File: src/rtl/jtoutrun_ram_resp_if.sv
// ---------------------------------------------------------------------------
// jtoutrun_ram_resp_if
//
// Bundles the two buses the RAM responder sits between:
//   * CPU side   : ram_cs / vram_cs select, word address, byte write strobes,
//                  write data in, read data + ok strobe out.
//   * SDRAM side : one slot request (addr, cs, we, dsn, din) out and the
//                  arbiter's ack / rdy pulses plus read data back.
//
// Modports:
//   slave  - the responder's view (takes CPU requests, drives the SDRAM slot)
//   master - the environment's view (CPU + SDRAM arbiter, e.g. a testbench)
//
// Parameters:
//   AW  - CPU word-address width (addr[AW:1])
//   SDW - SDRAM word-address width
// ---------------------------------------------------------------------------
interface jtoutrun_ram_resp_if #(
    parameter int AW  = 15,
    parameter int SDW = 22
) ();
    // CPU side
    logic            ram_cs;
    logic            vram_cs;
    logic [AW:1]     addr;
    logic            UDSWn;
    logic            LDSWn;
    logic [15:0]     cpu_dout;
    logic [15:0]     ram_data;
    logic            ram_ok;

    // SDRAM slot side
    logic [SDW-1:0]  sdram_addr;
    logic            sdram_cs;
    logic            sdram_we;
    logic [1:0]      sdram_dsn;
    logic [15:0]     sdram_din;
    logic [15:0]     sdram_dout;
    logic            sdram_ack;
    logic            sdram_rdy;

    modport slave (
        input  ram_cs, vram_cs, addr, UDSWn, LDSWn, cpu_dout,
        output ram_data, ram_ok,
        output sdram_addr, sdram_cs, sdram_we, sdram_dsn, sdram_din,
        input  sdram_dout, sdram_ack, sdram_rdy
    );

    modport master (
        output ram_cs, vram_cs, addr, UDSWn, LDSWn, cpu_dout,
        input  ram_data, ram_ok,
        input  sdram_addr, sdram_cs, sdram_we, sdram_dsn, sdram_din,
        output sdram_dout, sdram_ack, sdram_rdy
    );
endinterface

File: src/rtl/jtoutrun_ram_resp.sv
// ---------------------------------------------------------------------------
// jtoutrun_ram_resp
//
// Responder for the OutRun main CPU work-RAM / VRAM accesses. Each CPU access
// becomes one SDRAM slot transaction; the returned word is handed back to the
// CPU together with a level ok strobe that stays up until the CPU releases
// its chip select. A one-word read cache lets repeated reads of the same word
// finish in a single cycle without touching the SDRAM.
//
// Ports:
//   clk   - system clock
//   rstn  - synchronous reset, active low
//   bus   - jtoutrun_ram_resp_if.slave
//             CPU   : ram_cs, vram_cs, addr, UDSWn, LDSWn, cpu_dout (in)
//                     ram_data, ram_ok (out)
//             SDRAM : sdram_addr, sdram_cs, sdram_we, sdram_dsn,
//                     sdram_din (out); sdram_dout, sdram_ack,
//                     sdram_rdy (in)
//
// Parameters:
//   AW       - CPU word-address width (addr[AW:1])
//   SDW      - SDRAM word-address width
//   BASE     - SDRAM word offset of the RAM region
//   CACHE_EN - 1 enables the one-word read cache, 0 sends every read to SDRAM
// ---------------------------------------------------------------------------
module jtoutrun_ram_resp #(
    parameter int          AW       = 15,
    parameter int          SDW      = 22,
    parameter int unsigned BASE     = 32'h0010_0000,
    parameter int          CACHE_EN = 1
) (
    input  logic                 clk,
    input  logic                 rstn,
    jtoutrun_ram_resp_if.slave   bus
);

    // Access key = {vram_cs, addr}: one bit wider than the CPU address so
    // that work RAM and VRAM occupy separate halves of the SDRAM region.
    localparam int KW       = AW + 1;
    localparam bit CACHE_ON = (CACHE_EN != 0);

    typedef enum logic [1:0] {
        IDLE = 2'd0,
        REQ  = 2'd1,
        WAIT = 2'd2,
        DONE = 2'd3
    } state_t;

    state_t          state_q,   state_d;

    // Latched request, held stable towards the SDRAM arbiter
    logic [KW-1:0]   key_q,     key_d;
    logic            we_q,      we_d;
    logic [1:0]      dsn_q,     dsn_d;
    logic [15:0]     din_q,     din_d;
    logic [SDW-1:0]  sdaddr_q,  sdaddr_d;
    logic            sdcs_q,    sdcs_d;

    // CPU response
    logic            ok_q,      ok_d;
    logic [15:0]     rdata_q,   rdata_d;

    // One-word read cache
    logic [15:0]     cache_q,   cache_d;
    logic [KW-1:0]   ckey_q,    ckey_d;
    logic            cvld_q,    cvld_d;

    // served: the current CPU access already got its ok; blocks a second
    // start until the CPU drops cs.
    // abort : cs went low while the SDRAM transaction was in flight, so its
    // result must not be reported even if a new cs is already high.
    logic            served_q,  served_d;
    logic            abort_q,   abort_d;

    // ---------------------------------------------------------------------
    // Combinational decode of the CPU request
    // ---------------------------------------------------------------------
    logic            cs;
    logic [KW-1:0]   key_in;
    logic            wr_in;
    logic            hit;
    logic            complete;
    logic [15:0]     merge_word;

    assign cs     = bus.ram_cs | bus.vram_cs;
    assign key_in = {bus.vram_cs, bus.addr};
    assign wr_in  = ~(bus.UDSWn & bus.LDSWn);
    assign hit    = CACHE_ON && cvld_q && (ckey_q == key_in) && !wr_in;

    // Data phase finishes either together with the ack (both pulses in the
    // same cycle) or later, while waiting.
    assign complete = ((state_q == REQ)  && bus.sdram_ack && bus.sdram_rdy) ||
                      ((state_q == WAIT) && bus.sdram_rdy);

    // Byte-lane merge of a write into the cached word. dsn bit 1 is the
    // upper byte, bit 0 the lower byte; a low strobe takes the new data.
    genvar gi;
    generate
        for (gi = 0; gi < 2; gi++) begin : g_merge
            assign merge_word[gi*8 +: 8] = dsn_q[gi] ? cache_q[gi*8 +: 8]
                                                     : din_q[gi*8 +: 8];
        end
    endgenerate

    // ---------------------------------------------------------------------
    // Next-state / output logic
    // ---------------------------------------------------------------------
    always_comb begin
        state_d  = state_q;
        key_d    = key_q;
        we_d     = we_q;
        dsn_d    = dsn_q;
        din_d    = din_q;
        sdaddr_d = sdaddr_q;
        sdcs_d   = sdcs_q;
        ok_d     = ok_q;
        rdata_d  = rdata_q;
        cache_d  = cache_q;
        ckey_d   = ckey_q;
        cvld_d   = cvld_q;
        served_d = served_q;
        abort_d  = abort_q;

        if (!cs) begin
            served_d = 1'b0;
        end

        // Remember a cs drop while the slot transaction is outstanding
        if (((state_q == REQ) || (state_q == WAIT)) && !cs) begin
            abort_d = 1'b1;
        end

        case (state_q)
            IDLE: begin
                if (cs && !served_q) begin
                    if (hit) begin
                        rdata_d  = cache_q;
                        ok_d     = 1'b1;
                        served_d = 1'b1;
                        state_d  = DONE;
                    end else begin
                        key_d    = key_in;
                        we_d     = wr_in;
                        dsn_d    = wr_in ? {bus.UDSWn, bus.LDSWn} : 2'b00;
                        din_d    = bus.cpu_dout;
                        // Modulo-2^SDW offset into the RAM region
                        sdaddr_d = SDW'(BASE) + SDW'(key_in);
                        sdcs_d   = 1'b1;
                        abort_d  = 1'b0;
                        state_d  = REQ;
                    end
                end
            end

            REQ: begin
                if (bus.sdram_ack) begin
                    sdcs_d  = 1'b0;
                    state_d = WAIT;
                end
            end

            WAIT: begin
                // Completion handled below, shared with REQ
            end

            DONE: begin
                if (!cs) begin
                    ok_d    = 1'b0;
                    state_d = IDLE;
                end
            end

            default: begin
                state_d = IDLE;
            end
        endcase

        if (complete) begin
            // Cache maintenance happens even for aborted accesses so the
            // cached word never goes stale relative to SDRAM.
            if (!we_q) begin
                cache_d = bus.sdram_dout;
                ckey_d  = key_q;
                cvld_d  = CACHE_ON;
            end else if (cvld_q && (ckey_q == key_q)) begin
                cache_d = merge_word;
            end

            if (cs && !abort_q) begin
                if (!we_q) begin
                    rdata_d = bus.sdram_dout;
                end
                ok_d     = 1'b1;
                served_d = 1'b1;
                state_d  = DONE;
            end else begin
                state_d  = IDLE;
            end
        end
    end

    // ---------------------------------------------------------------------
    // State registers
    // ---------------------------------------------------------------------
    always_ff @(posedge clk) begin
        if (!rstn) begin
            state_q  <= IDLE;
            key_q    <= '0;
            we_q     <= 1'b0;
            dsn_q    <= 2'b11;
            din_q    <= '0;
            sdaddr_q <= '0;
            sdcs_q   <= 1'b0;
            ok_q     <= 1'b0;
            rdata_q  <= '0;
            cache_q  <= '0;
            ckey_q   <= '0;
            cvld_q   <= 1'b0;
            served_q <= 1'b0;
            abort_q  <= 1'b0;
        end else begin
            state_q  <= state_d;
            key_q    <= key_d;
            we_q     <= we_d;
            dsn_q    <= dsn_d;
            din_q    <= din_d;
            sdaddr_q <= sdaddr_d;
            sdcs_q   <= sdcs_d;
            ok_q     <= ok_d;
            rdata_q  <= rdata_d;
            cache_q  <= cache_d;
            ckey_q   <= ckey_d;
            cvld_q   <= cvld_d;
            served_q <= served_d;
            abort_q  <= abort_d;
        end
    end

    // ---------------------------------------------------------------------
    // Outputs
    // ---------------------------------------------------------------------
    assign bus.ram_data   = rdata_q;
    assign bus.ram_ok     = ok_q;
    assign bus.sdram_addr = sdaddr_q;
    assign bus.sdram_cs   = sdcs_q;
    assign bus.sdram_we   = we_q;
    assign bus.sdram_dsn  = dsn_q;
    assign bus.sdram_din  = din_q;

endmodule

File: src/flat_wrapper.sv
// flat-port wrapper written by rule: the top's interface ports become plain ports
module jtoutrun_ram_resp_flat 
#(
    parameter int          AW       = 15,
    parameter int          SDW      = 22,
    parameter int unsigned BASE     = 32'h0010_0000,
    parameter int          CACHE_EN = 1
)
  (clk, rstn, bus_ram_cs, bus_vram_cs, bus_addr, bus_UDSWn, bus_LDSWn, bus_cpu_dout, bus_ram_data, bus_ram_ok, bus_sdram_addr, bus_sdram_cs, bus_sdram_we, bus_sdram_dsn, bus_sdram_din, bus_sdram_dout, bus_sdram_ack, bus_sdram_rdy);
  jtoutrun_ram_resp_if #(.AW(AW), .SDW(SDW)) bus_i ();
  input  logic clk;
  input  logic rstn;
  input wire logic [$bits(bus_i.ram_cs)-1:0] bus_ram_cs;
  input wire logic [$bits(bus_i.vram_cs)-1:0] bus_vram_cs;
  input wire logic [$bits(bus_i.addr)-1:0] bus_addr;
  input wire logic [$bits(bus_i.UDSWn)-1:0] bus_UDSWn;
  input wire logic [$bits(bus_i.LDSWn)-1:0] bus_LDSWn;
  input wire logic [$bits(bus_i.cpu_dout)-1:0] bus_cpu_dout;
  output wire logic [$bits(bus_i.ram_data)-1:0] bus_ram_data;
  output wire logic [$bits(bus_i.ram_ok)-1:0] bus_ram_ok;
  output wire logic [$bits(bus_i.sdram_addr)-1:0] bus_sdram_addr;
  output wire logic [$bits(bus_i.sdram_cs)-1:0] bus_sdram_cs;
  output wire logic [$bits(bus_i.sdram_we)-1:0] bus_sdram_we;
  output wire logic [$bits(bus_i.sdram_dsn)-1:0] bus_sdram_dsn;
  output wire logic [$bits(bus_i.sdram_din)-1:0] bus_sdram_din;
  input wire logic [$bits(bus_i.sdram_dout)-1:0] bus_sdram_dout;
  input wire logic [$bits(bus_i.sdram_ack)-1:0] bus_sdram_ack;
  input wire logic [$bits(bus_i.sdram_rdy)-1:0] bus_sdram_rdy;
  assign bus_i.ram_cs = bus_ram_cs;
  assign bus_i.vram_cs = bus_vram_cs;
  assign bus_i.addr = bus_addr;
  assign bus_i.UDSWn = bus_UDSWn;
  assign bus_i.LDSWn = bus_LDSWn;
  assign bus_i.cpu_dout = bus_cpu_dout;
  assign bus_ram_data = bus_i.ram_data;
  assign bus_ram_ok = bus_i.ram_ok;
  assign bus_sdram_addr = bus_i.sdram_addr;
  assign bus_sdram_cs = bus_i.sdram_cs;
  assign bus_sdram_we = bus_i.sdram_we;
  assign bus_sdram_dsn = bus_i.sdram_dsn;
  assign bus_sdram_din = bus_i.sdram_din;
  assign bus_i.sdram_dout = bus_sdram_dout;
  assign bus_i.sdram_ack = bus_sdram_ack;
  assign bus_i.sdram_rdy = bus_sdram_rdy;
  jtoutrun_ram_resp #(.AW(AW), .SDW(SDW), .BASE(BASE), .CACHE_EN(CACHE_EN)) u_core (.clk(clk), .rstn(rstn), .bus(bus_i));
endmodule
File: config.mk
export PLATFORM = ihp-sg13g2
export DESIGN_NAME = jtoutrun_ram_resp_flat
export DESIGN_NICKNAME = d
export VERILOG_FILES = /design/src/rtl/jtoutrun_ram_resp_if.sv /design/src/rtl/jtoutrun_ram_resp.sv /design/src/flat_wrapper.sv
export SDC_FILE = /design/constraint.sdc
export NUM_CORES = 1
export LEC_CHECK = 0
export BUFFER_PORTS_ARGS = -buffer_cell sg13g2_buf_2
export CAP_MARGIN = 10
export CORE_MARGIN = 17
export CORE_UTILIZATION = 61
export CTS_CLUSTER_DIAMETER = 120
export DETAILED_ROUTE_END_ITERATION = 16
export PLACE_DENSITY = 0.84
export SYNTH_ARGS = -nofsm -noshare
export SYNTH_HDL_FRONTEND = slang
export SYNTH_SLANG_ARGS = --single-unit
File: constraint.sdc
create_clock -name clk -period 3.5 [get_ports clk]
set_clock_uncertainty 0.05 [all_clocks]
set_input_delay 0 -clock clk [delete_from_list [all_inputs] [get_ports clk]]
set_output_delay 0 -clock clk [all_outputs]
set_load 0.05 [all_outputs]
==> summary.txt, run 1 <==
Timing
  – Measured slew at the worst slew-check pin: 402 ps
  – Max Freq: roughly 0.51 GHz
  – Fin Hold WS: 193 ps
  – Fin Setup TNS: 0 ps
  – Slew HR: 0.840
  – Slew Limit Fails: 0
  – Final hold violation count: 0
  – Min Clock Period, post-route: 1970 ps
  – Final setup fails: 0
  – RSZ-0062 raised after global routing: no
  – Period Utilization, post-route: 0.564
  – Max-fanout violation count: 1

Routing
  – Antenna-violating nets left: 0
  – Routed WL per cell: 24.8 um
  – DR WL Metal3: 7.95 mm
  – Routed vias: 4,998
  – Drt initial violations: 436
  – Via-to-Cell Ratio: 5.74
  – # DRC: 0
  – Wl on Metal2: 12.1 mm
  – DR WL Metal4: 1.50 mm
  – DRT Pass-1 Iters: 5
  – Detailed Route WL: 21.6 mm

Power
  – Overall Power: 2.71 mW
  – Int Power: 2.09 mW
  – Net Sw Frac: 0.231
  – Clk pwr share: 0.225
  – Static leakage: 260 nW
  – VDD IR-drop max: 0.00474 V
  – Switching Power: 0.627 mW
  – Combinational fraction of design power: 0.197
  – Flop pwr share: 0.578
  – Power Density: approximately 220 nW/um^2

Logic synthesis
  – FF+latch count, synth: 91
  – Post-synthesis sequential area ratio: 0.464
  – Post-Synthesis Cells: 592
  – Synth cell types: 31
  – Average cell area after synthesis: 16.2 um^2
  – Cell taking the most area after synthesis: dfrbpq_1
  – Share of the synthesized area in the top cell type: 0.464
  – Ranking of synthesized cells by area: dfrbpq_1 46%, mux2_1 9.2%, and2_1 7.6%
  – Yosys Warn Count: 1
  – Post-Syn Area: a little under 10,000 um^2

Worst setup path
  – Worst path top cell family by delay: simple AND/OR/NAND/NOR gates
  – Critical path arrival: roughly 2100 ps
  – Worst endpoint required time: 3670 ps
  – CP Max Fanout: 8
  – CP cell instances: xnor2_1 > nand4_1 > nor2_1 > a21oi_1 > buf_1 > buf_1 > mux2_1
  – WS Path Type: flip-flop to flip-flop
  – Critical Path Sink Type: flip-flop
  – Most frequent CP cell: buf_1
  – Crit-path max cell delay: about 330 ps
  – Slowest cell on the critical path: nand4_1
  – Crit path buf inv count: 2
  – Worst setup SP type: flip-flop

Place
  – GPL Wtd Cong: 0.526
  – Final HPWL DP: 16.1 mm
  – IO Port Bufs: 108

Global routing
  – Grt total ovfl: 0
  – First-pass GRT wire length: roughly 34 mm
  – Vias in the first global route: 4,928
  – Total track usage: 0.116
  – Initial antenna violation count: 0
  – Largest net degree at the start of global routing: 17

Clock network
  – Clk Latency, worst-skew pair: 330 ps
  – CTS clk-pin slew, worst paths: ~40 ps
  – CTS Root Cell: buf_4
  – Post-cts gate resize count: 0
  – CTS Sinks: 91
  – CTS tree: done
  – Num CTS Buffers: 17
  – Clock tree buffer depth: 2
  – Post-CTS setup buffer count: 0
  – H-tree lvl count: 4
  – # hold bufs at CTS: between 50 and 60

Job
  – Total of max-cap violations: 0

Die
  – Core area: 15,100 um^2
  – # IOs: roughly 110
  – Die Ht: 160 um
  – Rows: 32
  – Die area: 25,500 um^2
  – Die X-Extent: 160 um
  – N_taps: 0
  – Initial Util: 0.637

Outcome
  – Outcome: finished, violations left
  – Failing checks: max-fanout violations

Min path
  – HP Class: input pin to flip-flop

Finish
  – NumNets Final: 923
  – Share of cells above drive strength 1: 0.149
  – Ant diodes: 0
  – P&R area growth vs syn: 29.1%
  – Core Util, Final: 0.822
[path summary, 6_finish.rpt]
path | startpoint | endpoint | slack [ps] | cells past startpoint
setup / recovery | u_core.ckey_q[3] | u_core.key_q[0] | 1530 | 7
hold / removal | bus_sdram_dout[1] | u_core.bus.ram_data[1] | 190 | 4
setup reg to reg | u_core.ckey_q[3] | u_core.key_q[0] | 1530 | 7
hold reg to reg | u_core.bus.sdram_cs | u_core.bus.sdram_cs | 270 | 2
[area by class of cell]
type | instances | area, um^2
clock inverters | 5 | 27.2
flip-flops and latches | 91 | 4460
multi-input cells | 433 | 4490
tie cells | 96 | 697
repair buffers | 219 | 2290
clock buffers | 17 | 392
inverters | 10 | 54.4
fillers | 584 | 2680
[through the flow]
step | worst slack (ps) | cell area, um^2 | std cells
2_1_floorplan | 2210 | 10300 | 686
3_3_place_gp | 1690 | 11100 | 793
3_5_place_dp | 1630 | 11100 | 793
4_1_cts | 1620 | 12400 | 871
5_1_grt | 1380 | 12400 | 871
6_report | 1530 | 12400 | 871
[power by group through the flow]
stage,registers (mW),logic [mW],clock network (mW)
2_1_floorplan,1.67,0.280,0
3_3_place_gp,1.58,0.469,0
3_5_place_dp,1.58,0.481,0
4_1_cts,1.57,0.523,0.615
5_1_grt,1.58,0.569,0.653
6_report,1.57,0.533,0.611
[registers in the layout, summed over array words and instances (netlist names)]
name	cells
u_core.key_q	15
u_core.bus.sdram_din	16
u_core.bus.sdram_cs	1
u_core.cvld_q	1
u_core.cache_q	16
u_core.bus.ram_ok	1
u_core.served_q	1
u_core.bus.sdram_dsn	2
u_core.ckey_q	16
u_core.bus.sdram_addr	2
u_core.bus.ram_data	16
u_core.state_q	2
u_core.bus.sdram_we	1
u_core.abort_q	1
[synthesized netlist by cell type, drive strengths merged]
cell type  number
a21o            3
tiehi           1
and2           81
and3            2
nor3            7
or2             1
or3             1
xor2           12
a221oi          4
inv            10
buf            56
nand3b          2
xnor2          18
o21ai          42
nor4            5
a21oi          62
nor2            8
nand2          87
nand3          19
nand4          21
nand2b          9
mux2           49
tielo           1
dfrbpq         91
[routing by layer]
metal | share of wire | track usage | vias up
Metal2 | 0.56 | 0.330 | 2261
Metal3 | 0.37 | 0.147 | 217
Metal4 | 0.070 | 0.0105 | 0
Metal1 | - | - | 2520
Metal5 | 0 | 0 | -
[worst register-to-register path: stages (launching register included)]
cell and delay (ps):
dfrbpq_1 230, xnor2_1 120, nand4_1 330, nor2_1 190, a21oi_1 290, buf_1 230
buf_1 230, mux2_1 180
[cell families (layout without fill, tap and decap cells)]
family | Yosys count | after routing | synth area share
compound gates | 111 | 111 | 0.109
xor+xnor | 30 | 30 | 0.0453
buf+inv | 66 | 251 | 0.0675
flops | 91 | 91 | 0.464
mux | 49 | 49 | 0.0925
other cells | 2 | 96 | 0.00151
simple gates | 243 | 243 | 0.220
[layout by cell type, fill, tap and decap left out]
cell and count:
dfrbpq_1 91, a221oi_1 4, tielo 5, and2_1 81, nand4_1 21, a21o_1 3, xor2_1 12, a21oi_1 60
dlygate4sd3_1 56, tiehi 91, buf_4 1, nand2_1 86, nor3_2 1, and3_1 2, nand3_1 19, nor4_1 4
or3_1 1, a21oi_2 2, nand2b_1 9, nor2_1 8, o21ai_1 42, buf_1 55, buf_8 16, nor3_1 6
nor4_2 1, nand3b_1 2, inv_1 15, nand2_2 1, xnor2_1 18, or2_1 1, mux2_1 49, buf_2 108
Power figures use the tool's default switching activity.
==> run 2, diff against run 1 <==
Settings changed: ABC_AREA set to 1, CORE_UTILIZATION 61 to 56, PLACE_DENSITY 0.84 to 0.78.
Clock period 3.5 ns to 2 ns, I/O delays scaled along.
==> run 2 against run 1 <==
  * Fmax up 7.9%
  * Combinational power rose to 4.7 times the previous value
  * Setup slack got worse by 1400 ps
  * Clock power up 77%
  * Sequential share of layout area is 0.20 points higher
  * The flow still finishes with violations (max-fanout violations)
==> summary.txt, run 2 <==
Die
  – Die X-Extent: around 160 um
  – # IOs: about 110
  – Rows: 33
  – N_taps: 0
  – Initial Util: 0.583
  – Die area: 26,600 um^2
  – Core area: 16,000 um^2
  – Die Ht: 163 um

Worst setup path
  – WS Path Type: flip-flop to flip-flop
  – CP cell instances: nor2_1 > nor2b_1 > inv_1 > a21oi_2 > buf_2 > buf_1 > nand3b_1 > dlygate4sd3_1 > nand2_1
  – FF-to-FF Start: u_core.state_q[0]
  – Slowest cell on the critical path: dlygate4sd3_1
  – Critical Path Sink Type: flip-flop
  – Worst endpoint required time: 2170 ps
  – Flop-to-flop setup slack: ~170 ps
  – Critical path arrival: 2000 ps
  – Crit-path max cell delay: 400 ps
  – RR Endpoint: u_core.bus.sdram_dsn[0]
  – Reg2reg path depth: 9
  – CP Max Fanout: 8
  – Worst setup SP type: flip-flop

Logic synthesis
  – Yosys Warn Count: 1
  – Post-Synthesis Cells: around 670
  – Cell taking the most area after synthesis: dfrbpq_1
  – Synth Flop Type: dfrbpq_1
  – Count leader, synth: nor2_1
  – Synth cell types: 28
  – Share of the synthesized area in the top cell type: 0.477
  – FF+latch count, synth: 91
  – Post-Syn Area: 9350 um^2
  – Most common library cells after synthesis: 122 x nor2_1, 91 x dfrbpq_1, 88 x nand2_1, 67 x inv_1, 65 x a21oi_1
  – Post-synthesis sequential area ratio: 0.477
  – Ranking of synthesized cells by area: dfrbpq_1 48%, nor2_1 9.5%, nand2_1 6.8%
  – Average cell area after synthesis: 13.9 um^2

Global routing
  – Grt total ovfl: 0
  – Initial antenna violation count: 0
  – Total track usage: 0.113
  – Vias in the first global route: 5,285
  – First-pass GRT wire length: 34.4 mm
  – Largest net degree at the start of global routing: 17

Finish
  – Ant diodes: 0
  – P&R area growth vs syn: 32.0%
  – NumNets Final: 1,017
  – FF/Latch Area: ~4500 um^2
  – Fillers: 705
  – Most common cell after layout, fill and taps aside: nor2_1
  – Fin cells: 965
  – Most frequent cells in the layout: 122 x nor2_1, 112 x buf_2, 91 x dfrbpq_1, 91 x tiehi, 88 x nand2_1
  – Area occupied by multi-input gates: 4020 um^2
  – Share of cells above drive strength 1: 0.153

Timing
  – Slew Limit Fails: 0
  – Final setup fails: 0
  – Max Freq: approximately 0.55 GHz
  – RSZ-0062 raised after global routing: no
  – Period Utilization, post-route: 0.914
  – Measured slew at the worst slew-check pin: 340 ps
  – Fin Setup TNS: 0 ps
  – Final hold violation count: 0
  – Max-fanout violation count: 1
  – Min Clock Period, post-route: 1830 ps
  – Slew HR: 0.865

Routing
  – DR WL Metal3: approximately 9.5 mm
  – DRT Pass-1 Iters: 4
  – Routed vias: 5,082
  – Drt initial violations: 292
  – DR WL Metal4: about 800 um
  – Max layer used: Metal5
  – Wl on Metal2: between 10 and 15 mm
  – Routed WL per cell: 22.3 um
  – Via-to-Cell Ratio: 5.27
  – # DRC: 0
  – Antenna-violating nets left: 0
  – Detailed Route WL: 21.5 mm

Clock network
  – CTS Root Cell: buf_4
  – Clk Latency, worst-skew pair: about 340 ps
  – Clock tree buffer depth: 2
  – CTS tree: done
  – CTS clk-pin slew, worst paths: 40 ps
  – CTS Sinks: between 90 and 100
  – H-tree lvl count: 4
  – Num CTS Buffers: 17

Power
  – Power Density: 570 nW/um^2
  – Static leakage: about 320 nW
  – VDD IR-drop max: approximately 0.0087 V

Place
  – GPL Wtd Cong: about 0.55
  – Placed cell count: around 900
  – Final HPWL DP: 16.5 mm
  – IO Port Bufs: 108

Min path
  – WHS Path Cells: 5
  – Worst hold start: bus_sdram_rdy
  – Hold Path Sink: u_core.state_q[1]
  – HP Class: input pin to flip-flop

Job
  – Total of max-cap violations: 0

Outcome
  – Outcome: finished, violations left
  – Failing checks: max-fanout violations
## run 2: changes by cell type after synthesis, sizes merged, moves of 17 or more
| cell | delta |
|---|---|
| and2 | -80 |
| buf | -17 |
| inv | +62 |
| mux2 | -49 |
| nand3 | +19 |
| nand4 | -20 |
| nor2 | +117 |
| nor2b | +26 |
| nor3 | +33 |
## run 2: cell type report
class	instances	share of cell area
Multi-Input combinational cell	467	0.325
Tie cell	96	0.0564
Timing Repair Buffer	217	0.190
Sequential cell	91	0.361
Clock inverter	5	0.00220
Inverter	72	0.0334
Clock buffer	17	0.0317
## run 2: what timing repair did
item / in CTS / in global routing
hold buffers: 61 / 0
resized for setup: 0 / 2
endpoints found under the setup margin: 0 / 1
setup buffers: 0 / 3
endpoints found under the hold margin: 75 / 0
## run 2: layer usage
layer / global-route usage / up-vias
Metal1: - / 2688
Metal2: 0.288 / 2263
Metal3: 0.177 / 129
Metal4: 0.00103 / 2
Metal5: 0 / -
## run 2: cells by family (layout without fill, tap and decap cells)
| family | Yosys count | count (layout) | share of synthesized area |
|---|---|---|---|
| and+or+nand+nor | 337 | 337 | 0.291 |
| AOI/OAI and AO/OA | 110 | 110 | 0.107 |
| other | 2 | 96 | 0.00155 |
| xor gates and xnor gates | 20 | 20 | 0.0310 |
| DFF | 91 | 91 | 0.477 |
| buffers and inverters | 111 | 311 | 0.0923 |
## run 2: worst max-delay path by stage
| stage | from | to | slack (ps) | cells past startpoint |
|---|---|---|---|---|
| final | u_core.state_q[0] | u_core.bus.sdram_dsn[0] | 170 | 9 |
| after global routing | u_core.state_q[1] | u_core.bus.sdram_dsn[0] | 20 | 9 |
| after CTS | u_core.state_q[0] | u_core.bus.sdram_dsn[0] | 60 | 9 |
| after detailed placement | u_core.state_q[0] | u_core.bus.sdram_din[11] | 410 | 8 |
| after global placement | u_core.ckey_q[2] | u_core.bus.ram_data[9] | 450 | 12 |
| after floorplan | u_core.key_q[5] | u_core.cache_q[0] | 770 | 11 |
## run 2: metrics by stage
stage	instance area (um^2)	hold slack (ps)	power [mW]	utilization	setup slack [ps]
4_1_cts	12300	9.99	7.01	0.768	63.7
3_5_place_dp	10900	136	5.82	0.679	407
2_1_floorplan	10000	58.9	5.22	-	766
6_report	12300	22.7	7.04	0.770	172
5_1_grt	12300	11.0	7.42	0.770	22.7
3_3_place_gp	10900	133	5.74	0.679	452
## run 2: critical path, delay by kind of cell (launching register included)
kind            cells  cell delay (ps)
simple gates        4              490
flops               1              210
compound gates      1              120
buf+inv             4              830
## run 2: power breakdown
group / switching (mW) / internal (mW) / total, mW
sequential: 0.297 / 3.17 / 3.47
clock: 0.468 / 0.612 / 1.08
combinational: 1.61 / 0.882 / 2.49
total: 2.38 / 4.66 / 7.04
==> run 3, diff against run 2 <==
Settings changed: ABC_AREA 1 to not set.
==> run 3 against run 2 <==
  * The flow still finishes with violations (max-fanout violations)
  * Via count shrank 5.8%
  * Register-to-register slack lost 40 ps
  * Sequential share of layout area shrank 0.52 points
  * Largest cell class is now multi-input combinational cells
  * Largest power group unchanged
==> summary.txt, run 3 (synthesis results as in run 1) <==
Finish
  – Most frequent cells in the layout: 108 x buf_2, 91 x dfrbpq_1, 91 x tiehi
  – Ant diodes: 0
  – Finished Cell Area: ~13,000 um^2
  – NumNets Final: between 900 and 1,000
  – Share of cells above drive strength 1: 0.149
  – Most common cell after layout, fill and taps aside: buf_2
  – P&R area growth vs syn: 30.3%

Die
  – Rows: 34
  – Initial Util: 0.573
  – Core area: 16,800 um^2
  – Die Ht: 165 um
  – Die area: between 20,000 and 30,000 um^2
  – # IOs: 114
  – Die X-Extent: 165 um
  – N_taps: 0

Worst setup path
  – Critical Path Sink Type: flip-flop
  – Worst setup SP type: flip-flop
  – Critical path arrival: 2030 ps
  – CP cell instances: nor2_1 > nand3b_1 > buf_1 > or3_1 > buf_1 > o21ai_1 > nand3_1 > dlygate4sd3_1
  – WS Path Type: flip-flop to flip-flop
  – Most frequent CP cell: buf_1
  – Worst path top cell family by delay: buffers and inverters
  – CP Max Fanout: 7
  – Crit-path max cell delay: 390 ps
  – Crit path buf inv count: 3
  – Slowest cell on the critical path: dlygate4sd3_1
  – Worst endpoint required time: 2170 ps

Clock network
  – CTS tree: done
  – Post-cts gate resize count: 0
  – CTS Root Cell: buf_4
  – # hold bufs at CTS: 59
  – CTS clk-pin slew, worst paths: approximately 40 ps
  – CTS Sinks: 91
  – Clock tree buffer depth: 2
  – H-tree lvl count: 4
  – Num CTS Buffers: 17
  – Post-CTS setup buffer count: 0
  – Clk Latency, worst-skew pair: 330 ps

Routing
  – Drt initial violations: around 240
  – DRT Pass-1 Iters: 5
  – DR WL Metal3: 8.07 mm
  – Wl on Metal2: 11.5 mm
  – DR WL Metal4: 780 um
  – Routed WL per cell: 23.0 um
  – # DRC: 0
  – Detailed Route WL: 20.3 mm
  – Routed vias: between 4,000 and 5,000
  – Antenna-violating nets left: 0
  – Via-to-Cell Ratio: 5.43

Power
  – Static leakage: ~350 nW
  – Power Density: 378 nW/um^2
  – VDD IR-drop max: ~0.0077 V

Place
  – Placed instance area: 11,100 um^2
  – GPL Wtd Cong: around 0.52
  – Final HPWL DP: 15.7 mm
  – IO Port Bufs: around 110
  – Post-place setup slack: 356 ps

Global routing
  – Total track usage: 0.102
  – Grt total ovfl: 0
  – First-pass GRT wire length: 31.5 mm
  – Initial antenna violation count: 0
  – Largest net degree at the start of global routing: 17
  – Vias in the first global route: 4,700

Outcome
  – Failing checks: max-fanout violations
  – Outcome: finished, violations left

Timing
  – Setup WS post-layout: 137 ps
  – Max-fanout violation count: 1
  – Slew HR: 0.824
  – Final hold violation count: 0
  – Max Freq: about 0.54 GHz
  – Final setup fails: 0
  – Fin Setup TNS: 0 ps
  – RSZ-0062 raised after global routing: no
  – Period Utilization, post-route: 0.932
  – Min Clock Period, post-route: between 1500 and 2000 ps
  – Slew Limit Fails: 0
  – Fin Hold WS: 193 ps
  – Measured slew at the worst slew-check pin: 440 ps

Job
  – Total of max-cap violations: 0

Min path
  – HP Class: input pin to flip-flop
==> run 3: area by class of cell <==
| class | count | area [um^2] |
|---|---|---|
| clock buffers | 17 | 392 |
| clock inverters | 5 | 27.2 |
| fillers | 740 | 4250 |
| inverters | 10 | 54.4 |
| multi-input cells | 433 | 4490 |
| flip-flops and latches | 91 | 4460 |
| tie cells | 96 | 697 |
| repair buffers | 230 | 2410 |
==> run 3: through the flow <==
| stage | utilization | instances | power (mW) |
|---|---|---|---|
| floorplan | - | 686 | 3.41 |
| global placement | 0.664 | 801 | 3.60 |
| detailed placement | 0.664 | 801 | 3.62 |
| CTS | 0.747 | 882 | 4.76 |
| global route | 0.747 | 882 | 4.91 |
| finish | 0.747 | 882 | 4.74 |
==> run 3: power by group <==
part / internal [mW] / switching [mW] / total [mW]
sequential: 2.66 / 0.0825 / 2.74
clock: 0.610 / 0.451 / 1.06
combinational: 0.397 / 0.546 / 0.943
==> run 3: worst paths after layout <==
| check | slack, ps | end | from | depth (start not counted) |
|---|---|---|---|---|
| hold / removal | 190 | u_core.bus.ram_data[6] | bus_sdram_dout[6] | 4 |
| setup / recovery | 140 | u_core.bus.ram_data[1] | u_core.state_q[0] | 8 |
| setup reg to reg | 140 | u_core.bus.ram_data[1] | u_core.state_q[0] | 8 |
| hold reg to reg | 240 | u_core.bus.sdram_cs | u_core.bus.sdram_cs | 2 |
==> run 3: metal layers <==
layer	vias to the layer above	share of wire	GRT usage
Metal2	2085	0.56	0.278
Metal3	155	0.40	0.145
Metal5	-	0.0011	0
Metal1	2544	-	-
Metal4	4	0.038	0
==> run 3: worst register-to-register path, stage delays in order, from the launching register on <==
cell	delay [ps]
dfrbpq_1	240
nor2_1	120
nand3b_1	200
buf_1	170
or3_1	220
buf_1	150
o21ai_1	110
nand3_1	90
dlygate4sd3_1	390
